### config.mk
export PLATFORM = asap7
export DESIGN_NAME = pixel_tx_fifo_flat
export DESIGN_NICKNAME = d
export VERILOG_FILES = /design/src/rtl/pixel_tx_pkg.sv /design/src/rtl/pixel_tx_fifo_if.sv /design/src/rtl/pixel_tx_fifo_sync_fifo.sv /design/src/rtl/pixel_tx_fifo.sv /design/src/flat_wrapper.sv
export SDC_FILE = /design/constraint.sdc
export NUM_CORES = 1
export LEC_CHECK = 0
export BUFFER_PORTS_ARGS = -buffer_cell BUFx2_ASAP7_75t_R
export CORE_UTILIZATION = 56
export CORNER = TC
export DETAILED_ROUTE_END_ITERATION = 7
export GPL_TIMING_DRIVEN = 0
export HOLD_SLACK_MARGIN = 5.0
export PLACE_DENSITY_LB_ADDON = 0.12
export SLEW_MARGIN = 20
export SYNTH_ARGS = -nofsm -noshare
export SYNTH_HDL_FRONTEND = slang
export SYNTH_SLANG_ARGS = --single-unit
export TNS_END_PERCENT = 10
### constraint.sdc
# times in ps, capacitances in fF
create_clock -name clk -period 330 [get_ports clk]
set_clock_uncertainty 15 [all_clocks]
set_input_delay 16.5 -clock clk [delete_from_list [all_inputs] [get_ports clk]]
set_output_delay 16.5 -clock clk [all_outputs]
set_load 2 [all_outputs]
### src/rtl/pixel_tx_pkg.sv
`default_nettype none
// ============================================================================
//  Module   : pixel_tx_pkg
//  Purpose  : Shared types and constants for the pixel-to-UART byte buffer.
//  Revision : 1.0 - initial release
// ============================================================================
package pixel_tx_pkg;

    localparam int unsigned c_BYTE_W           = 8;
    localparam int unsigned c_BUSY_TIMEOUT_DEF = 15;
    localparam int unsigned c_TIMER_W          = 4;

    typedef enum logic [1:0] {
        ST_IDLE      = 2'd0,
        ST_LAUNCH    = 2'd1,
        ST_WAIT_BUSY = 2'd2,
        ST_WAIT_DONE = 2'd3
    } tx_state_t;

endpackage : pixel_tx_pkg
`default_nettype wire

### src/rtl/pixel_tx_fifo_if.sv
`default_nettype none
// ============================================================================
//  Module   : pixel_tx_fifo_if
//  Purpose  : Pixel input / UART handshake bundle. ovf_count is present only
//             when PIXEL_TX_FIFO_OVF_CNT_EN is defined.
//  Revision : 1.0 - initial release
// ============================================================================
interface pixel_tx_fifo_if
    import pixel_tx_pkg::*;
#(
    parameter int DEPTH_LOG2 = 4
);
    logic                  in_valid;
    logic [c_BYTE_W-1:0]   in_data;
    logic                  busy_tx;
    logic                  transmit;
    logic [c_BYTE_W-1:0]   data_tx;
    logic                  full;
    logic                  empty;
    logic [DEPTH_LOG2:0]   level;
    logic                  overflow;
`ifdef PIXEL_TX_FIFO_OVF_CNT_EN
    logic [7:0]            ovf_count;

    modport master (
        output in_valid, in_data, busy_tx,
        input  transmit, data_tx, full, empty, level, overflow, ovf_count
    );
    modport slave (
        input  in_valid, in_data, busy_tx,
        output transmit, data_tx, full, empty, level, overflow, ovf_count
    );
`else
    modport master (
        output in_valid, in_data, busy_tx,
        input  transmit, data_tx, full, empty, level, overflow
    );
    modport slave (
        input  in_valid, in_data, busy_tx,
        output transmit, data_tx, full, empty, level, overflow
    );
`endif

endinterface : pixel_tx_fifo_if
`default_nettype wire

### src/rtl/pixel_tx_fifo_sync_fifo.sv
`default_nettype none
// ============================================================================
//  Module   : sync_fifo
//  Purpose  : Single-clock FIFO with registered level, full and empty.
//  Revision : 1.0 - initial release
// ============================================================================
module sync_fifo
    import pixel_tx_pkg::*;
#(
    parameter int DEPTH_LOG2 = 4,
    parameter int WIDTH      = c_BYTE_W
) (
    input  wire logic                  clk,
    input  wire logic                  rst_n,
    input  wire logic                  i_push,
    input  wire logic [WIDTH-1:0]      i_data,
    input  wire logic                  i_pop,
    output logic      [WIDTH-1:0]      o_head,
    output logic                       o_full,
    output logic                       o_empty,
    output logic      [DEPTH_LOG2:0]   o_level
);

    localparam int                  c_DEPTH      = 1 << DEPTH_LOG2;
    localparam logic [DEPTH_LOG2:0] c_FULL_LEVEL = (DEPTH_LOG2+1)'(c_DEPTH);

    logic [WIDTH-1:0]      r_mem [c_DEPTH];
    logic [DEPTH_LOG2-1:0] r_wr_ptr;
    logic [DEPTH_LOG2-1:0] r_rd_ptr;
    logic [DEPTH_LOG2:0]   r_level;
    logic                  r_full;
    logic                  r_empty;

    logic                  w_push_ok;
    logic                  w_pop_ok;
    logic [DEPTH_LOG2:0]   w_level_nxt;

    assign w_push_ok = i_push & ~r_full;
    assign w_pop_ok  = i_pop  & ~r_empty;

    always_comb begin
        w_level_nxt = r_level;
        case ({w_push_ok, w_pop_ok})
            2'b10:   w_level_nxt = r_level + 1'b1;
            2'b01:   w_level_nxt = r_level - 1'b1;
            default: w_level_nxt = r_level;
        endcase
    end

    // Pointers wrap naturally at the power-of-two depth.
    always_ff @(posedge clk or negedge rst_n) begin
        if (!rst_n) begin
            r_wr_ptr <= '0;
            r_rd_ptr <= '0;
            r_level  <= '0;
            r_full   <= 1'b0;
            r_empty  <= 1'b1;
        end else begin
            if (w_push_ok) r_wr_ptr <= r_wr_ptr + 1'b1;
            if (w_pop_ok)  r_rd_ptr <= r_rd_ptr + 1'b1;
            r_level <= w_level_nxt;
            r_full  <= (w_level_nxt == c_FULL_LEVEL);
            r_empty <= (w_level_nxt == '0);
        end
    end

    always_ff @(posedge clk) begin
        if (w_push_ok) r_mem[r_wr_ptr] <= i_data;
    end

    assign o_head  = r_mem[r_rd_ptr];
    assign o_full  = r_full;
    assign o_empty = r_empty;
    assign o_level = r_level;

endmodule : sync_fifo
`default_nettype wire

### src/rtl/pixel_tx_fifo.sv
`default_nettype none
// ============================================================================
//  Module   : pixel_tx_fifo
//  Purpose  : Buffers pixel bytes and feeds them to a UART via transmit/busy.
//             Define PIXEL_TX_FIFO_OVF_CNT_EN to add the dropped-byte counter.
//  Revision : 1.0 - initial release
// ============================================================================
module pixel_tx_fifo
    import pixel_tx_pkg::*;
#(
    parameter int DEPTH_LOG2   = 4,
    parameter int BUSY_TIMEOUT = c_BUSY_TIMEOUT_DEF
) (
    input  wire logic          clk,
    input  wire logic          rst_n,
    pixel_tx_fifo_if.slave     io_bus
);

    localparam logic [c_TIMER_W-1:0] c_TIMER_LAST = c_TIMER_W'(BUSY_TIMEOUT - 1);

    tx_state_t              r_state;
    logic                   r_transmit;
    logic [c_BYTE_W-1:0]    r_data_tx;
    logic [c_TIMER_W-1:0]   r_timer;
    logic                   r_overflow;

    logic                   w_push;
    logic                   w_drop;
    logic                   w_pop;
    logic [c_BYTE_W-1:0]    w_head;
    logic                   w_full;
    logic                   w_empty;
    logic [DEPTH_LOG2:0]    w_level;

    // Full is the registered flag, so a push racing a pop while full is dropped.
    assign w_push = io_bus.in_valid & ~w_full;
    assign w_drop = io_bus.in_valid &  w_full;
    assign w_pop  = (r_state == ST_IDLE) & ~w_empty & ~io_bus.busy_tx;

    sync_fifo #(
        .DEPTH_LOG2 (DEPTH_LOG2),
        .WIDTH      (c_BYTE_W)
    ) u_fifo (
        .clk     (clk),
        .rst_n   (rst_n),
        .i_push  (w_push),
        .i_data  (io_bus.in_data),
        .i_pop   (w_pop),
        .o_head  (w_head),
        .o_full  (w_full),
        .o_empty (w_empty),
        .o_level (w_level)
    );

    always_ff @(posedge clk or negedge rst_n) begin
        if (!rst_n) begin
            r_state    <= ST_IDLE;
            r_transmit <= 1'b0;
            r_data_tx  <= '0;
            r_timer    <= '0;
        end else begin
            r_transmit <= 1'b0;
            case (r_state)
                ST_IDLE: begin
                    if (w_pop) begin
                        r_data_tx  <= w_head;
                        r_transmit <= 1'b1;
                        r_state    <= ST_LAUNCH;
                    end
                end
                ST_LAUNCH: begin
                    r_timer <= '0;
                    r_state <= ST_WAIT_BUSY;
                end
                ST_WAIT_BUSY: begin
                    // A UART that never acknowledges must not stall the queue.
                    if (io_bus.busy_tx) begin
                        r_state <= ST_WAIT_DONE;
                    end else if (r_timer == c_TIMER_LAST) begin
                        r_state <= ST_IDLE;
                    end else begin
                        r_timer <= r_timer + 1'b1;
                    end
                end
                ST_WAIT_DONE: begin
                    if (!io_bus.busy_tx) r_state <= ST_IDLE;
                end
                default: r_state <= ST_IDLE;
            endcase
        end
    end

    always_ff @(posedge clk or negedge rst_n) begin
        if (!rst_n) begin
            r_overflow <= 1'b0;
        end else if (w_drop) begin
            r_overflow <= 1'b1;
        end
    end

`ifdef PIXEL_TX_FIFO_OVF_CNT_EN
    logic [7:0] r_ovf_count;

    always_ff @(posedge clk or negedge rst_n) begin
        if (!rst_n) begin
            r_ovf_count <= '0;
        end else if (w_drop && (r_ovf_count != 8'hFF)) begin
            r_ovf_count <= r_ovf_count + 8'd1;
        end
    end

    assign io_bus.ovf_count = r_ovf_count;
`endif

    assign io_bus.transmit = r_transmit;
    assign io_bus.data_tx  = r_data_tx;
    assign io_bus.full     = w_full;
    assign io_bus.empty    = w_empty;
    assign io_bus.level    = w_level;
    assign io_bus.overflow = r_overflow;

endmodule : pixel_tx_fifo
`default_nettype wire
### src/flat_wrapper.sv
// flat-port wrapper written by rule: the top's interface ports become plain ports
module pixel_tx_fifo_flat import pixel_tx_pkg::*;
#(
    parameter int DEPTH_LOG2   = 4,
    parameter int BUSY_TIMEOUT = c_BUSY_TIMEOUT_DEF
)
  (clk, rst_n, io_bus_in_valid, io_bus_in_data, io_bus_busy_tx, io_bus_transmit, io_bus_data_tx, io_bus_full, io_bus_empty, io_bus_level, io_bus_overflow);
  pixel_tx_fifo_if #(.DEPTH_LOG2(DEPTH_LOG2)) io_bus_i ();
  input  wire logic clk;
  input  wire logic rst_n;
  input wire logic [$bits(io_bus_i.in_valid)-1:0] io_bus_in_valid;
  input wire logic [$bits(io_bus_i.in_data)-1:0] io_bus_in_data;
  input wire logic [$bits(io_bus_i.busy_tx)-1:0] io_bus_busy_tx;
  output wire logic [$bits(io_bus_i.transmit)-1:0] io_bus_transmit;
  output wire logic [$bits(io_bus_i.data_tx)-1:0] io_bus_data_tx;
  output wire logic [$bits(io_bus_i.full)-1:0] io_bus_full;
  output wire logic [$bits(io_bus_i.empty)-1:0] io_bus_empty;
  output wire logic [$bits(io_bus_i.level)-1:0] io_bus_level;
  output wire logic [$bits(io_bus_i.overflow)-1:0] io_bus_overflow;
  assign io_bus_i.in_valid = io_bus_in_valid;
  assign io_bus_i.in_data = io_bus_in_data;
  assign io_bus_i.busy_tx = io_bus_busy_tx;
  assign io_bus_transmit = io_bus_i.transmit;
  assign io_bus_data_tx = io_bus_i.data_tx;
  assign io_bus_full = io_bus_i.full;
  assign io_bus_empty = io_bus_i.empty;
  assign io_bus_level = io_bus_i.level;
  assign io_bus_overflow = io_bus_i.overflow;
  pixel_tx_fifo #(.DEPTH_LOG2(DEPTH_LOG2), .BUSY_TIMEOUT(BUSY_TIMEOUT)) u_core (.clk(clk), .rst_n(rst_n), .io_bus(io_bus_i));
endmodule
### asap7_excerpts/config.mk
# Some lines of asap7/config.mk
# A value set with ?= is a default, which the design's own settings replace.
export DONT_USE_CELLS          = *x1p*_ASAP7* *xp*_ASAP7*
export DONT_USE_CELLS          += SDF* ICG*
export IO_PLACER_H             ?= M4
export IO_PLACER_V             ?= M5
export PLACE_DENSITY ?= 0.60
export MIN_ROUTING_LAYER       ?= M2
export MIN_CLK_ROUTING_LAYER   ?= M4
export MAX_ROUTING_LAYER       ?= M7
### asap7_excerpts/tech.lef
# Some lines of asap7/lef/asap7_tech_1x_201209.lef
LAYER M1
  TYPE ROUTING ;
  DIRECTION VERTICAL ;
  PITCH 0.036 ;
  WIDTH 0.018 ;
END M1
LAYER M2
  TYPE ROUTING ;
  DIRECTION HORIZONTAL ;
  WIDTH 0.018 ;
  PITCH 0.045 0.036 ;
END M2
LAYER M3
  TYPE ROUTING ;
  DIRECTION VERTICAL ;
  PITCH 0.036 ;
  WIDTH 0.018 ;
END M3
LAYER M4
  TYPE ROUTING ;
  DIRECTION HORIZONTAL ;
  PITCH 0.048 ;
  WIDTH 0.024 ;
END M4
LAYER M5
  TYPE ROUTING ;
  DIRECTION VERTICAL ;
  PITCH 0.048 ;
  WIDTH 0.024 ;
END M5
LAYER M6
  TYPE ROUTING ;
  DIRECTION HORIZONTAL ;
  PITCH 0.064 ;
  WIDTH 0.032 ;
END M6
LAYER M7
  TYPE ROUTING ;
  DIRECTION VERTICAL ;
  PITCH 0.064 ;
  WIDTH 0.032 ;
  TYPE ROUTING ;
  DIRECTION VERTICAL ;
END M7
# Some lines of asap7/lef/asap7sc7p5t_28_R_1x_220121a.lef
SITE asap7sc7p5t
  CLASS CORE ;
  SIZE 0.054 BY 0.270 ;
END asap7sc7p5t
### asap7_excerpts/setRC.tcl
# Some lines of asap7/setRC.tcl
# Resistance in kohm and capacitance in fF, per um of wire. Final timing uses extracted values instead.
set_layer_rc -layer M2 -resistance 4.62311E-02 -capacitance 1.84542E-01
set_layer_rc -layer M3 -resistance 3.63251E-02 -capacitance 1.53955E-01
set_layer_rc -layer M4 -resistance 2.03083E-02 -capacitance 1.89434E-01
set_layer_rc -layer M5 -resistance 1.93005E-02 -capacitance 1.71593E-01
set_layer_rc -layer M6 -resistance 1.18619E-02 -capacitance 1.76146E-01
set_layer_rc -layer M7 -resistance 1.25311E-02 -capacitance 1.47030E-01
set_wire_rc -signal -resistance 3.23151E-02 -capacitance 1.73323E-01
set_wire_rc -clock -resistance 5.13971E-02 -capacitance 1.44549E-01
### asap7_excerpts/cells.lib
/* Parts of the Liberty data used for synthesis and timing (excerpt, values as in the source).
   Cells: for some kinds of gate, the type with the most instances after synthesis of run 1. Some
   cells of the worst setup path after layout of run 1 are included. Delay tables are given for some
   arcs of that path, cut to the rows and columns near its slews and loads. Of an arc's conditions,
   only those that set its delay on the path are kept. Further tables are examples, with their first
   few index points only. All files have the units and conditions of the first. Other cells,
   attributes and tables are omitted. */
/* asap7/lib/NLDM/asap7sc7p5t_AO_RVT_TT_nldm_211120.lib.gz */
library (asap7sc7p5t_AO_RVT_TT_nldm_211120) {
  delay_model : table_lookup;
  capacitive_load_unit (1,ff);
  leakage_power_unit : "1pW";
  time_unit : "1ps";
  voltage_unit : "1V";
  input_threshold_pct_fall : 50;
  input_threshold_pct_rise : 50;
  nom_temperature : 25;
  nom_voltage : 0.7;
  output_threshold_pct_fall : 50;
  output_threshold_pct_rise : 50;
  slew_lower_threshold_pct_fall : 10;
  slew_lower_threshold_pct_rise : 10;
  slew_upper_threshold_pct_fall : 90;
  slew_upper_threshold_pct_rise : 90;
  operating_conditions (PVT_0P7V_25C) {
    process : 1;
    temperature : 25;
    voltage : 0.7;
  }
  cell (AO21x1_ASAP7_75t_R) {
    area : 0.08748;
    leakage_power () {
      value : 121.333;
    }
    pin (Y) {
      direction : output;
      function : "(A1 * A2) + (B)";
    }
    pin (A1) {
      direction : input;
      capacitance : 0.556025;
    }
    pin (A2) {
      direction : input;
      capacitance : 0.57002;
    }
    pin (B) {
      direction : input;
      capacitance : 0.570737;
    }
  }
}
/* asap7/lib/NLDM/asap7sc7p5t_INVBUF_RVT_TT_nldm_220122.lib.gz */
library (asap7sc7p5t_INVBUF_RVT_TT_nldm_211120) {
  lu_table_template (delay_template_7x7_x1) {
    variable_1 : input_net_transition;
    variable_2 : total_output_net_capacitance;
  }
  cell (BUFx3_ASAP7_75t_R) {
    area : 0.08748;
    pin (Y) {
      direction : output;
      function : "A";
      timing () {
        related_pin : "A";
        timing_sense : positive_unate;
        timing_type : combinational;
        cell_rise (delay_template_7x7_x1) {
          index_1 ("40, 80");
          index_2 ("1.44, 2.88, 5.76");
          values ( \
            "25.6271, 28.069, 32.3295", \
            "32.6833, 35.2581, 39.5581" \
          );
        }
      }
    }
    pin (A) {
      direction : input;
      capacitance : 0.62959;
    }
  }
  cell (INVx1_ASAP7_75t_R) {
    area : 0.04374;
    leakage_power () {
      value : 51.1588;
    }
    pin (Y) {
      direction : output;
      function : "!A";
    }
    pin (A) {
      direction : input;
      capacitance : 0.619928;
    }
  }
  cell (INVx2_ASAP7_75t_R) {
    area : 0.05832;
    pin (Y) {
      direction : output;
      function : "!A";
      timing () {
        related_pin : "A";
        timing_sense : negative_unate;
        timing_type : combinational;
        cell_fall (delay_template_7x7_x1) {
          index_1 ("10, 20, 40");
          index_2 ("1.44, 2.88");
          values ( \
            "7.30973, 9.83937", \
            "9.59509, 12.9774", \
            "12.5998, 17.2747" \
          );
        }
      }
    }
    pin (A) {
      direction : input;
      capacitance : 1.19281;
    }
  }
}
/* asap7/lib/NLDM/asap7sc7p5t_SEQ_RVT_TT_nldm_220123.lib */
library (asap7sc7p5t_SEQ_RVT_TT_nldm_220123) {
  lu_table_template (delay_template_7x7) {
    variable_1 : input_net_transition;
    variable_2 : total_output_net_capacitance;
  }
  power_lut_template (passive_power_template_7x1) {
    variable_1 : input_transition_time;
  }
  cell (DFFASRHQNx1_ASAP7_75t_R) {
    area : 0.37908;
    pin (QN) {
      direction : output;
      function : "IQN";
      timing () {
        related_pin : "CLK";
        timing_sense : non_unate;
        timing_type : rising_edge;
        cell_fall (delay_template_7x7) {
          index_1 ("10, 20, 40");
          index_2 ("0.72, 1.44");
          values ( \
            "54.0278, 59.8579", \
            "57.3852, 63.2169", \
            "63.0432, 68.8819" \
          );
        }
      }
    }
    pin (CLK) {
      direction : input;
      capacitance : 0.462899;
    }
    pin (D) {
      direction : input;
      capacitance : 0.561679;
    }
    pin (RESETN) {
      direction : input;
      capacitance : 0.73979;
    }
    pin (SETN) {
      direction : input;
      capacitance : 1.07945;
    }
    ff (IQN,IQNN) {
      clear : "!SETN";
      clocked_on : "CLK";
      next_state : "!D";
      preset : "!RESETN";
    }
  }
  cell (DFFHQNx1_ASAP7_75t_R) {
    area : 0.2916;
    leakage_power () {
      value : 229.737;
    }
    pin (QN) {
      direction : output;
      function : "IQN";
    }
    pin (CLK) {
      direction : input;
      capacitance : 0.474736;
      internal_power () {
        when : "(!D * !QN)";
        fall_power (passive_power_template_7x1) {
          index_1 ("5, 10");
          values ( \
            "0.573837, 0.570405" \
          );
        }
      }
    }
    pin (D) {
      direction : input;
      capacitance : 0.558822;
    }
    ff (IQN,IQNN) {
      clocked_on : "CLK";
      next_state : "!D";
    }
  }
}
/* asap7/lib/NLDM/asap7sc7p5t_SIMPLE_RVT_TT_nldm_211120.lib.gz */
library (asap7sc7p5t_SIMPLE_RVT_TT_nldm_211120) {
  lu_table_template (delay_template_7x7_x1) {
    variable_1 : input_net_transition;
    variable_2 : total_output_net_capacitance;
  }
  power_lut_template (power_template_7x7_x1) {
    variable_1 : input_transition_time;
    variable_2 : total_output_net_capacitance;
  }
  cell (AND4x2_ASAP7_75t_R) {
    area : 0.11664;
    pin (Y) {
      direction : output;
      function : "(A * B * C * D)";
      timing () {
        related_pin : "A";
        timing_sense : positive_unate;
        timing_type : combinational;
        cell_rise (delay_template_7x7_x1) {
          index_1 ("10, 20");
          index_2 ("1.44, 2.88");
          values ( \
            "33.7858, 38.5448", \
            "36.3414, 41.0881" \
          );
        }
      }
    }
    pin (A) {
      direction : input;
      capacitance : 0.594102;
    }
    pin (B) {
      direction : input;
      capacitance : 0.551155;
    }
    pin (C) {
      direction : input;
      capacitance : 0.548683;
    }
    pin (D) {
      direction : input;
      capacitance : 0.565816;
    }
  }
  cell (FAx1_ASAP7_75t_R) {
    area : 0.20412;
    pin (CON) {
      direction : output;
      function : "(!A * !B) + (!A * !CI) + (!B * !CI)";
      timing () {
        related_pin : "CI";
        timing_sense : negative_unate;
        timing_type : combinational;
        when : "(!A * B)";
        cell_rise (delay_template_7x7_x1) {
          index_1 ("10, 20");
          index_2 ("1.44, 2.88");
          values ( \
            "25.8776, 37.3081", \
            "28.9828, 40.3977" \
          );
        }
      }
    }
    pin (SN) {
      direction : output;
      function : "(A * B * !CI) + (A * !B * CI) + (!A * B * CI) + (!A * !B * !CI)";
    }
    pin (A) {
      direction : input;
      capacitance : 1.82696;
    }
    pin (B) {
      direction : input;
      capacitance : 1.99671;
    }
    pin (CI) {
      direction : input;
      capacitance : 1.49446;
    }
  }
  cell (NAND2x1_ASAP7_75t_R) {
    area : 0.08748;
    leakage_power () {
      value : 91.2355;
    }
    pin (Y) {
      direction : output;
      function : "(!A) + (!B)";
      timing () {
        related_pin : "A";
        timing_sense : negative_unate;
        timing_type : combinational;
        cell_fall (delay_template_7x7_x1) {
          index_1 ("5, 10, 20, 40");
          index_2 ("0.72, 1.44, 2.88");
          values ( \
            "7.47976, 9.5856, 13.7298", \
            "8.81233, 10.9406, 15.108", \
            "10.6367, 13.1409, 17.5877", \
            "13.2224, 16.3091, 21.5071" \
          );
        }
      }
      internal_power () {
        related_pin : "B";
        rise_power (power_template_7x7_x1) {
          index_1 ("5, 10, 20");
          index_2 ("0.72, 1.44, 2.88");
          values ( \
            "0.193895, 0.201608, 0.207855", \
            "0.186267, 0.19231, 0.1993", \
            "0.178721, 0.183319, 0.190284" \
          );
        }
      }
    }
    pin (A) {
      direction : input;
      capacitance : 0.990183;
    }
    pin (B) {
      direction : input;
      capacitance : 0.990331;
    }
  }
}
; The excerpt's cells in the synthesized netlist of run 1
[synth_cell_usage]
columns = lib_cell, n, area_um2
row1 = DFFHQNx1, 128, 37.325
row2 = NAND2x1, 117, 10.235
row3 = AO21x1, 94, 8.223
row4 = INVx1, 80, 3.499
row5 = DFFASRHQNx1, 31, 11.751
row6 = BUFx3, 23, 2.012
row7 = INVx2, 7, 0.408
row8 = AND4x2, 2, 0.233
row9 = FAx1, 1, 0.204
row10 = other types (31), 344, 35.079
row11 = total, 827, 108.971

; Worst setup path after layout of run 1, arc by arc
; Extracted parasitics: loads include the wires, and delays are computed at the effective capacitance, not at the whole load.
[layout_launch]
path_kind = reg-to-reg
launch_clock_arrival_ps = 85.7
[layout_path_arcs]
columns = lib_cell, pins, edges, input_wire_delay_ps, input_transition_ps, fanout, load_cap_fF, arc_delay_ps
row1 = DFFASRHQNx1, CLK->QN, rise->fall, 0.0, 17.1, 1, 1.22, 60.4
row2 = BUFx6f, A->Y, fall->fall, 0.0, 25.4, 2, 2.87, 22.8
row3 = NAND2x2, A->Y, fall->rise, 0.4, 8.5, 2, 1.45, 11.5
row4 = OR4x1, B->Y, rise->rise, 0.1, 18.0, 2, 2.08, 23.8
row5 = INVx2, A->Y, rise->fall, 0.2, 22.3, 2, 2.28, 11.9
row6 = FAx1, CI->CON, fall->rise, 0.2, 13.3, 3, 2.16, 32.6
row7 = BUFx3, A->Y, rise->rise, 0.1, 57.6, 1, 1.39, 28.6
row8 = NAND2x1, A->Y, rise->fall, 0.2, 10.3, 1, 0.82, 9.1
row9 = OA33x2, A3->Y, fall->fall, 0.1, 16.3, 1, 1.62, 42.9
row10 = XNOR2x1, B->Y, fall->fall, 0.1, 17.5, 2, 2.72, 28.1
row11 = INVx3, A->Y, fall->rise, 0.2, 25.0, 2, 1.30, 10.2
row12 = AND4x2, A->Y, rise->rise, 0.1, 10.8, 1, 0.72, 31.6
[layout_path_end]
t_arrival_ps = 401.1
required_time_ps = 380.1
path_slack_ps = -21.0

==> impl_metrics.py, run 1 <==
metrics = {
    "sta": {
        "rsz0062_at_grt": "yes",
        "setup_viol": 2,
        "setup_ws_ps": -21.0,
        "finalSetupTns_ps": -36.1,
        "max_slew_margin_pct": 53.6,
        "fmax_mhz": 2850,
        "fin_crit_ps": 351,
        "slew_violations": 0,
        "hold_viol_final": 0,
        "fin_crit_sh_pct": 106,
        "worst_pin_slew_ps": 148,
    },
    "setup_path": {
        "slowest_delay_ps": 60,
        "worst-setup-path-type": "reg2reg",
        "cp.required_ps": 380,
        "startpoint_type": "flop",
        "slowest_stage": "DFFASRHQNx1",
        "worstSetupEndpointType": "flop",
        "crit_chain": "BUFx6f -> NAND2x2 -> OR4x1 -> INVx2 -> FAx1 -> BUFx3 -> NAND2x1 -> OA33x2 -> XNOR2x1 -> INVx3 -> AND4x2",
        "crit_fanout": 3,
        "cp.arrival_ps": 401,
    },
    "power": {
        "p_leak_nw": 101,
        "p_per_area_mw_per_mm2": 26600,
        "vdd_drop_max_mv": 6.70,
    },
    "layout": {
        "fillCellCount": 1008,
        "area_growth_pct": 15.0,
        "nets": 970,
        "antennaDiodeCount": 0,
        "final_common_cell": "DFFHQNx1",
        "fin_area_um2": 125,
        "drive_gt1_share_pct": 37.4,
        "fin_cells": 1072,
        "mostFrequentLayoutCells": "128 x DFFHQNx1, 117 x NAND2x1, 110 x BUFx2",
    },
    "routing": {
        "antenna_left": 0,
        "vias": 7891,
        "viasPerCell": 7.36,
        "routedWlPerCell_um": 2.30,
        "first_pass_iters": 4,
        "drt-initial-drc-count": 155,
        "routed_wirelength_um": 2460,
        "drcViolationCount": 0,
    },
    "clock_network": {
        "path_clk_slew_ps": 17,
        "cts.sink_count": 159,
        "cts_tree": "done",
        "cts_resized": 0,
        "clock_latency_ps": 86,
        "cts_inserted_buffers": 17,
        "cts-root-buf": "BUFx4",
        "clockBufferDepth": 2,
        "htree_num_levels": 4,
    },
    "outcome": {
        "violations": "negative setup slack",
        "status": "complete, but fails checks",
    },
    "logic_synthesis": {
        "netlist_area_um2": 109,
        "syn-mean-instance-area_um2": 0.132,
        "synth.area.top_cells": "DFFHQNx1 34%, DFFASRHQNx1 11%, NAND2x1 9.4%",
        "synth_cell_types": 40,
        "synth_top_area_cell": "DFFHQNx1",
        "yosysSeqAreaShare_pct": 45.0,
        "synth_top_area_share_pct": 34.3,
        "ys_warn_count": 1,
        "ys_ff_latch": 159,
        "syn_inst": 827,
    },
    "floorplanning": {
        "die-area_um2": 254,
        "start_util_pct": 57.0,
        "die_w_um": 15.9,
        "io_pins": 29,
        "die_h_um": 15.9,
        "row_count": 51,
        "fp.coreArea_um2": 191,
    },
    "global_routing": {
        "grt_max_degree": 32,
        "grt_first_pass_wirelength_um": 3740,
        "grt_use_total_pct": 12.1,
        "grt_pass1_vias": 7194,
        "overflow": 0,
    },
    "placement": {
        "io_buffers": 27,
        "dpl_cell_area_um2": 115,
        "dp_hpwl_um": 1720,
        "dp_cells": 986,
        "gp_congestion": 0.619,
    },
    "hold_path": {
        "min_path_type": "in2reg",
    },
    "job": {
        "cap_violations": 0,
    },
}
-- metrics by stage --
step / worst slack, ps / hold WS, ps / power (mW) / util [%]
after floorplan: -28.1 / -25.2 / 2.49 / -
after global placement: -44.7 / 30.6 / 2.69 / 60.3
after detailed placement: -46.5 / 30.1 / 2.70 / 60.3
after CTS: -18.5 / 6.22 / 3.32 / 65.5
after global routing: -29.1 / 5.50 / 3.42 / 65.6
final: -21.0 / 5.78 / 3.33 / 65.6
-- repair_timing --
item,in CTS,in global routing
pin swaps,3,3
setup endpoints to repair,3,4
endpoints found under the hold margin,175,0
setup buffers,8,1
hold buffers,45,0
-- critical path, delay by kind of cell (launching register included) --
| kind | cells | cell delay, ps |
|---|---|---|
| buffers and inverters | 4 | 74 |
| AND/OR/NAND/NOR | 4 | 76 |
| flip-flops | 1 | 60 |
| AO/OA/AOI/OAI | 1 | 43 |
| adder cells (fa/ha/maj) | 1 | 33 |
| XOR/XNOR | 1 | 28 |
-- final cells by class --
cell class | count | area (um^2) | share of cell area, %
multi-input cells | 516 | 50.8 | 40.5
flip-flops and latches | 159 | 49.1 | 39.2
repair buffers | 81 | 6.04 | 4.82
clock buffers | 24 | 5.28 | 4.21
plain buffers | 63 | 5.09 | 4.06
inverters | 88 | 3.98 | 3.18
well taps | 102 | 2.97 | 2.37
tie cells | 31 | 1.36 | 1.08
clock inverters | 8 | 0.729 | 0.582
-- path summary, 6_finish.rpt --
path	startpoint	to	slack, ps	cells past startpoint
worst max-delay path	u_core.r_state[1]	u_core.u_fifo.o_full	-21	11
worst min-delay path	io_bus_in_data[5]	u_core.u_fifo.r_mem[8][5]	6	5
worst max register to register	u_core.r_state[1]	u_core.u_fifo.o_full	-21	11
worst min register to register	u_core.u_fifo.r_mem[5][6]	u_core.u_fifo.r_mem[5][6]	51	2
max in group asynchronous	rst_n	u_core.u_fifo.o_empty	208	6
min in group asynchronous	rst_n	u_core.r_timer[0]	13	6
-- Yosys cell counts (all sizes together) --
cell,count
AND2,25
AND3,12
AND4,6
AND5,2
AO21,94
AO22,1
AO221,5
AO32,6
AOI22,3
BUF,63
DFFASRHQN,31
DFFHQN,128
FA,1
INV,88
NAND2,120
NOR2,53
OA21,73
OA211,58
OA31,1
OA33,2
OAI21,10
OAI22,1
OR2,4
OR3,15
OR4,12
OR5,3
TIEHI,1
XNOR2,8
XOR2,1
-- routing by layer --
metal | vias up | global-route usage (%) | routed length, um
M3 | 518 | 24.1 | 1190
M4 | 47 | 2.52 | 298
M2 | 4334 | 29.8 | 925
M6 | 0 | 0 | 0
M1 | 2990 | - | -
M7 | - | 0 | 0
M5 | 2 | 2.44 | 48
-- cell families (layout without fill, tap and decap cells) --
family	Yosys count	count (layout)	synth area share, %
adder cells (fa/ha/maj)	1	1	0.187
buffers and inverters	151	264	8.32
XOR/XNOR	9	9	1.34
AND/OR/NAND/NOR	252	252	21.0
flip-flops	159	159	45.0
other	1	31	0.0401
AO/OA/AOI/OAI	254	254	24.1
-- where the power goes --
group	switching, mW	internal (mW)
logic	0.712	0.786
registers	0.188	1.07
clock network	0.229	0.348
total	1.13	2.20
-- registers in the layout, indices dropped and copies added (netlist names) --
signal	cells
u_core.io_bus.data_tx	8
u_core.io_bus.overflow	1
u_core.u_fifo.r_rd_ptr	4
u_core.r_timer	4
u_core.u_fifo.r_wr_ptr	4
u_core.u_fifo.r_mem	128
u_core.u_fifo.o_empty	1
u_core.u_fifo.o_level	5
u_core.io_bus.transmit	1
u_core.r_state	2
u_core.u_fifo.o_full	1
Power figures use the tool's default switching activity.
==> inputs of run 2 (changes only) <==
--- a/config.mk
+++ b/config.mk
@@ -12,6 +12,7 @@
 export GPL_TIMING_DRIVEN = 0
 export HOLD_SLACK_MARGIN = 5.0
 export PLACE_DENSITY_LB_ADDON = 0.12
+export RECOVER_POWER = 25
 export SLEW_MARGIN = 20
 export SYNTH_ARGS = -nofsm -noshare
 export SYNTH_HDL_FRONTEND = slang
==> run 2 against run 1 <==
  * The flow still finishes with violations (negative setup slack)
  * Clock-buffer cell count stayed put
  * Critical path depth is the same
  * Clock power hardly changed
  * Power barely moved
==> impl_metrics.py, run 2 (synthesis results as in run 1) <==
metrics = {
    "routing": {
        "routedWlPerCell_um": 2.30,
        "drcViolationCount": 0,
        "wl_m4_um": 298,
        "m2_length_um": 925,
        "viasPerCell": 7.36,
        "first_pass_iters": 4,
        "vias": 7890,
        "routed_wirelength_um": 2460,
        "antenna_left": 0,
        "drt-initial-drc-count": 155,
        "wl_m3_um": 1190,
    },
    "setup_path": {
        "timing.rr.end": "u_core.u_fifo.o_full",
        "slowest_delay_ps": 60,
        "crit_fanout": 3,
        "cp.required_ps": 380,
        "startpoint_type": "flop",
        "crit_chain": "BUFx6f -> NAND2x2 -> OR4x1 -> INVx2 -> FAx1 -> BUFx3 -> NAND2x1 -> OA33x2 -> XNOR2x1 -> INVx3 -> AND4x2",
        "r2r_start": "u_core.r_state[1]",
        "slowest_stage": "DFFASRHQNx1",
        "critPathBufInv": 4,
        "reg2reg_slack_ps": -21,
        "worstSetupEndpointType": "flop",
        "cp.arrival_ps": 401,
        "ff2ff_path_depth": 11,
        "worst-setup-path-type": "reg2reg",
        "crit_family": "simple AND/OR/NAND/NOR gates",
    },
    "power": {
        "total_power_mw": 3.33,
        "pwr-share-clk_pct": 17.3,
        "power_frac_comb_pct": 45.0,
        "p_leak_nw": 101,
        "p_per_area_mw_per_mm2": 26600,
        "switching_share_pct": 33.9,
        "intPower_mw": 2.20,
        "vdd_drop_max_mv": 6.70,
        "power.switching_mw": 1.13,
        "p_seq_share_pct": 37.7,
    },
    "layout": {
        "regMostFlops": "u_core.u_fifo.r_mem",
        "fin_cells": 1072,
        "antennaDiodeCount": 0,
        "multi_input_area_um2": 50.8,
        "mostFrequentLayoutCells": "128 x DFFHQNx1, 117 x NAND2x1, 113 x BUFx2",
        "utilization_pct": 65.5,
        "nets": 970,
        "largest_reg_flops": 128,
        "fin_area_um2": 125,
        "seq_area_um2": 49.1,
        "area_growth_pct": 14.9,
        "drive_gt1_share_pct": 37.4,
        "fillCellCount": 1008,
        "final_common_cell": "DFFHQNx1",
    },
    "clock_network": {
        "cts_tree": "done",
        "clockBufferDepth": 2,
        "cts.sink_count": 159,
        "path_clk_slew_ps": 17,
        "cts_inserted_buffers": 17,
        "htree_num_levels": 4,
        "cts-root-buf": "BUFx4",
        "clock_latency_ps": 86,
    },
    "placement": {
        "dp_hpwl_um": 1720,
        "io_buffers": 27,
        "dpl_cell_area_um2": 115,
        "pre_cts_ws_ps": -46.5,
        "dp_cells": 986,
        "gp_congestion": 0.619,
    },
    "outcome": {
        "violations": "negative setup slack",
        "status": "complete, but fails checks",
    },
    "sta": {
        "slew_violations": 0,
        "fin_crit_sh_pct": 106,
        "fmax_mhz": 2850,
        "hold_viol_final": 0,
        "max_slew_margin_pct": 53.7,
        "fin_crit_ps": 351,
        "setup_ws_ps": -21.0,
        "worst_pin_slew_ps": 148,
        "setup_viol": 2,
        "finalSetupTns_ps": -34.8,
        "fin_hold_ws_ps": 5.78,
        "rsz0062_at_grt": "yes",
    },
    "global_routing": {
        "grt_max_degree": 32,
        "grt_use_total_pct": 12.1,
        "grt_first_pass_wirelength_um": 3740,
        "grt_pass1_vias": 7194,
        "overflow": 0,
    },
    "floorplanning": {
        "die_h_um": 15.9,
        "start_util_pct": 57.0,
        "die-area_um2": 254,
        "row_count": 51,
        "io_pins": 29,
        "fp.coreArea_um2": 191,
        "die_w_um": 15.9,
    },
    "hold_path": {
        "min-delay-start": "io_bus_in_data[5]",
        "min_to": "u_core.u_fifo.r_mem[8][5]",
        "holdPathStages": 5,
        "min_path_type": "in2reg",
    },
    "job": {
        "cap_violations": 0,
    },
}
-- run 2: area by class of cell --
type	count	area share (%)
tie cells	31	1.08
inverters	88	3.18
plain buffers	63	4.05
multi-input cells	516	40.5
clock inverters	8	0.582
flip-flops and latches	159	39.2
repair buffers	81	4.80
well taps	102	2.37
clock buffers	24	4.21
-- run 2: what timing repair did --
| item | CTS | global route |
|---|---|---|
| hold endpoints to repair | 175 | 0 |
| endpoints found under the setup margin | 3 | 4 |
| resized for setup | 0 | 0 |
| pin swaps | 3 | 3 |
| hold buffers | 45 | 0 |
| setup buffers | 8 | 1 |
-- run 2: worst max path at each step --
stage / startpoint / endpoint / slack (ps) / cells past startpoint
after floorplan: u_core.r_state[0] / u_core.u_fifo.o_full / -28 / 9
after global placement: u_core.r_state[0] / u_core.u_fifo.o_full / -45 / 9
after detailed placement: u_core.r_state[0] / u_core.u_fifo.o_full / -47 / 9
after CTS: u_core.r_state[1] / u_core.u_fifo.o_full / -19 / 11
after global routing: u_core.r_state[1] / u_core.u_fifo.o_full / -29 / 11
final: u_core.r_state[1] / u_core.u_fifo.o_full / -21 / 11
-- run 2: layer usage --
metal	global-route usage, %	up-vias
M1	-	2990
M2	29.8	4332
M3	24.1	519
M4	2.52	47
M7	0	-
M5	2.44	2
M6	0	0
-- run 2: power by group through the flow --
stage	Clock, mW	Combinational [mW]	Sequential (mW)
2_1_floorplan	0	1.24	1.25
6_report	0.577	1.50	1.25
3_5_place_dp	0	1.43	1.27
4_1_cts	0.578	1.48	1.25
3_3_place_gp	0	1.41	1.27
5_1_grt	0.596	1.56	1.27
-- run 2: tightest hold or removal path, cell delays in order --
cell and delay (ps):
BUFx2 15, BUFx2 17, BUFx2 18, BUFx2 27, AO21x1 25
==> inputs of run 3 (changes only) <==
--- a/config.mk
+++ b/config.mk
@@ -5,6 +5,7 @@
 export SDC_FILE = /design/constraint.sdc
 export NUM_CORES = 1
 export LEC_CHECK = 0
+export ABC_AREA = 1
 export BUFFER_PORTS_ARGS = -buffer_cell BUFx2_ASAP7_75t_R
 export CORE_UTILIZATION = 56
 export CORNER = TC
@@ -13,7 +14,7 @@
 export HOLD_SLACK_MARGIN = 5.0
 export PLACE_DENSITY_LB_ADDON = 0.12
 export RECOVER_POWER = 25
-export SLEW_MARGIN = 20
+export SLEW_MARGIN = 25
 export SYNTH_ARGS = -nofsm -noshare
 export SYNTH_HDL_FRONTEND = slang
 export SYNTH_SLANG_ARGS = --single-unit
==> run 3 against run 2 <==
  * The flow now finishes without violations
  * Register-to-register slack better by 27 ps
  * Wire length decreased by 3.5%
  * Area after synthesis up 1.8%
  * First-iteration DRC count fell by 31%
  * Die area increased by 1.5%
  * Clock power is 11% lower
  * Synthesized cell count fell by 0.85%
  * Clock-buffer cell count is 2 lower
  * Largest cell class unchanged
==> impl_metrics.py, run 3 <==
metrics = {
    "outcome": {
        "status": "finished, final reports clean",
    },
    "placement": {
        "gp_congestion": 0.585,
        "io_buffers": 28,
        "dp_hpwl_um": 1650,
        "dpl_cell_area_um2": 117,
    },
    "clock_network": {
        "path_clk_slew_ps": 17,
        "cts_resized": 0,
        "clock_latency_ps": 86,
        "clockBufferDepth": 2,
        "cts.sink_count": 159,
        "htree_num_levels": 4,
        "cts_inserted_buffers": 17,
        "cts-root-buf": "BUFx4",
        "cts_tree": "done",
    },
    "setup_path": {
        "worst-setup-path-type": "reg2reg",
        "cp_common_cell": "NOR2x2",
        "crit_chain": "INVx3 -> NOR2x2 -> NAND2x2 -> NOR2x2 -> FAx1 -> OAI21x1 -> OAI21x1 -> NAND2x1 -> AOI21x1 -> NAND2x2 -> NOR2x2",
        "worstSetupStartpoint": "u_core.u_fifo.o_empty",
        "ff2ff_path_depth": 11,
        "worstSetupEndpointType": "flop",
        "cp.required_ps": 380,
        "reg2reg_slack_ps": 6,
        "startpoint_type": "flop",
        "critPathBufInv": 1,
        "crit_fanout": 5,
        "slowest_stage": "DFFASRHQNx1",
        "slowest_delay_ps": 69,
        "timing.rr.end": "u_core.u_fifo.o_full",
        "r2r_start": "u_core.u_fifo.o_empty",
        "cp.arrival_ps": 374,
        "crit_family": "simple AND/OR/NAND/NOR gates",
    },
    "global_routing": {
        "grt_max_degree": 32,
        "grt_use_total_pct": 11.3,
        "overflow": 0,
        "grt_first_pass_wirelength_um": 3670,
        "grt_pass1_vias": 7101,
    },
    "sta": {
        "rsz0062_at_grt": "yes",
        "fin_crit_ps": 324,
        "max_slew_margin_pct": 51.4,
        "fin_crit_sh_pct": 98.1,
        "setup_viol": 0,
        "worst_pin_slew_ps": 155,
        "slew_violations": 0,
        "hold_viol_final": 0,
        "fmax_mhz": 3090,
    },
    "logic_synthesis": {
        "synth-compound-area-share_pct": 26.7,
        "yosysMostFrequentCell": "AO21x1",
        "synth.area.top_cells": "DFFHQNx1 34%, AO21x1 15%, NOR2x1 12%",
        "yosysSeqAreaShare_pct": 44.3,
        "synth-simple-area-share_pct": 19.3,
        "netlist_area_um2": 111,
        "synth_top_area_cell": "DFFHQNx1",
        "synth_xor_area_share_pct": 1.47,
        "async_flop_share_pct": 19.5,
        "synth_top_area_share_pct": 33.7,
        "synth_cell_types": 36,
        "synth_comb_area_leader": "compound AO/OA/AOI/OAI gates",
        "ys_warn_count": 1,
        "syn_inst": 820,
        "netlist_top_cells_count": "186 x AO21x1, 151 x NOR2x1, 128 x DFFHQNx1, 51 x AOI21x1, 42 x INVx1",
        "syn-mean-instance-area_um2": 0.135,
        "synthAdderAreaFrac_pct": 0.184,
        "ys_ff_latch": 159,
        "synth_ff_type": "DFFHQNx1",
    },
    "layout": {
        "mostFrequentLayoutCells": "186 x AO21x1, 151 x NOR2x1, 128 x DFFHQNx1",
        "nets": 971,
        "fin_area_um2": 127,
        "antennaDiodeCount": 0,
        "drive_gt1_share_pct": 26.0,
        "regMostFlops": "u_core.u_fifo.r_mem",
        "fillCellCount": 1048,
        "area_growth_pct": 14.6,
        "largest_reg_flops": 128,
        "final_common_cell": "AO21x1",
    },
    "power": {
        "total_power_mw": 3.40,
        "p_per_area_mw_per_mm2": 26800,
        "vdd_drop_max_mv": 6.81,
        "p_leak_nw": 101,
    },
    "routing": {
        "first_pass_iters": 4,
        "viasPerCell": 7.22,
        "vias": 7744,
        "drcViolationCount": 0,
        "routedWlPerCell_um": 2.21,
        "drt-initial-drc-count": 107,
        "antenna_left": 0,
        "routed_wirelength_um": 2380,
    },
    "floorplanning": {
        "io_pins": 29,
        "fp.coreArea_um2": 193,
        "die_w_um": 16.1,
        "row_count": 51,
        "die_h_um": 16.1,
        "start_util_pct": 57.4,
        "die-area_um2": 258,
    },
    "hold_path": {
        "min_path_type": "in2reg",
        "min-delay-start": "io_bus_in_valid",
        "holdPathStages": 6,
        "min_to": "u_core.io_bus.overflow",
    },
    "job": {
        "cap_violations": 0,
    },
}
run 3: cell count changes after synthesis, moves of 38 or more:
cell / change
AO21x1: +92
AOI21x1: +51
INVx1: -38
NAND2x1: -101
NOR2x1: +98
OA211x2: -58
OA21x2: -40
run 3: cells by family (layout without fill, tap and decap cells):
family,after synthesis,after routing
and+or+nand+nor,233,233
buffers and inverters,112,233
xor gates and xnor gates,10,10
AOI/OAI and AO/OA,304,304
adders and majority gates,1,1
DFF,159,159
other,1,31
run 3: worst max path at each step:
stage                                  endpoint  cells past startpoint
after floorplan           u_core.u_fifo.o_empty                     10
after global placement     u_core.u_fifo.o_full                     10
after detailed placement   u_core.u_fifo.o_full                     10
after CTS                  u_core.u_fifo.o_full                     11
after global routing       u_core.u_fifo.o_full                     11
final                      u_core.u_fifo.o_full                     11
run 3: what timing repair did:
item	4_1_cts	5_1_grt
hold buffers	52	0
hold endpoints to repair	171	0
setup buffers	5	4
pin swaps	1	2
cloned	0	0
setup endpoints to repair	3	2
run 3: layout make-up:
class | count | area, um^2 | share of cell area (%)
Tap cell | 102 | 2.97 | 2.34
Clock inverter | 10 | 1.12 | 0.883
Multi-Input combinational cell | 548 | 52.9 | 41.6
Timing Repair Buffer | 89 | 6.62 | 5.21
Sequential cell | 159 | 49.1 | 38.6
Clock buffer | 22 | 4.27 | 3.36
Tie cell | 31 | 1.36 | 1.07
Buffer | 66 | 6.74 | 5.30
Inverter | 46 | 2.13 | 1.67
run 3: worst reg2reg max path, delay by kind of cell, from the launching register on:
| kind | cells | stage delay (ps) |
|---|---|---|
| AO/OA/AOI/OAI | 3 | 55 |
| buffers and inverters | 1 | 16 |
| adder cells (fa/ha/maj) | 1 | 50 |
| flip-flops | 1 | 69 |
| AND/OR/NAND/NOR | 6 | 98 |
run 3: metal layers:
layer / up-vias / global-route usage (%) / wire length [um]
M4: 33 / 2.26 / 204
M7: - / 0 / 2
M1: 2967 / - / -
M2: 4301 / 24.9 / 850
M3: 437 / 25.2 / 1290
M6: 3 / 0 / 0
M5: 3 / 2.03 / 31
run 3: where the power goes:
part	internal, mW	switching, mW
registers	1.10	0.210
clock network	0.282	0.231
logic	0.777	0.804
run 3: stage by stage:
| step | setup slack, ps | instances | utilization [%] | hold slack (ps) | TNS (ps) |
|---|---|---|---|---|---|
| final | 6.12 | 1073 | 65.8 | 7.25 | 0 |
| after global routing | -4.67 | 1073 | 65.8 | 5.66 | -4.67 |
| after CTS | 1.18 | 1069 | 65.6 | 6.38 | 0 |
| after detailed placement | -25.7 | 980 | 60.6 | 29.0 | -69.3 |
| after global placement | -20.2 | 980 | 60.6 | 28.2 | -53.8 |
| after floorplan | -1.03 | 850 | - | -25.2 | -2.72 |
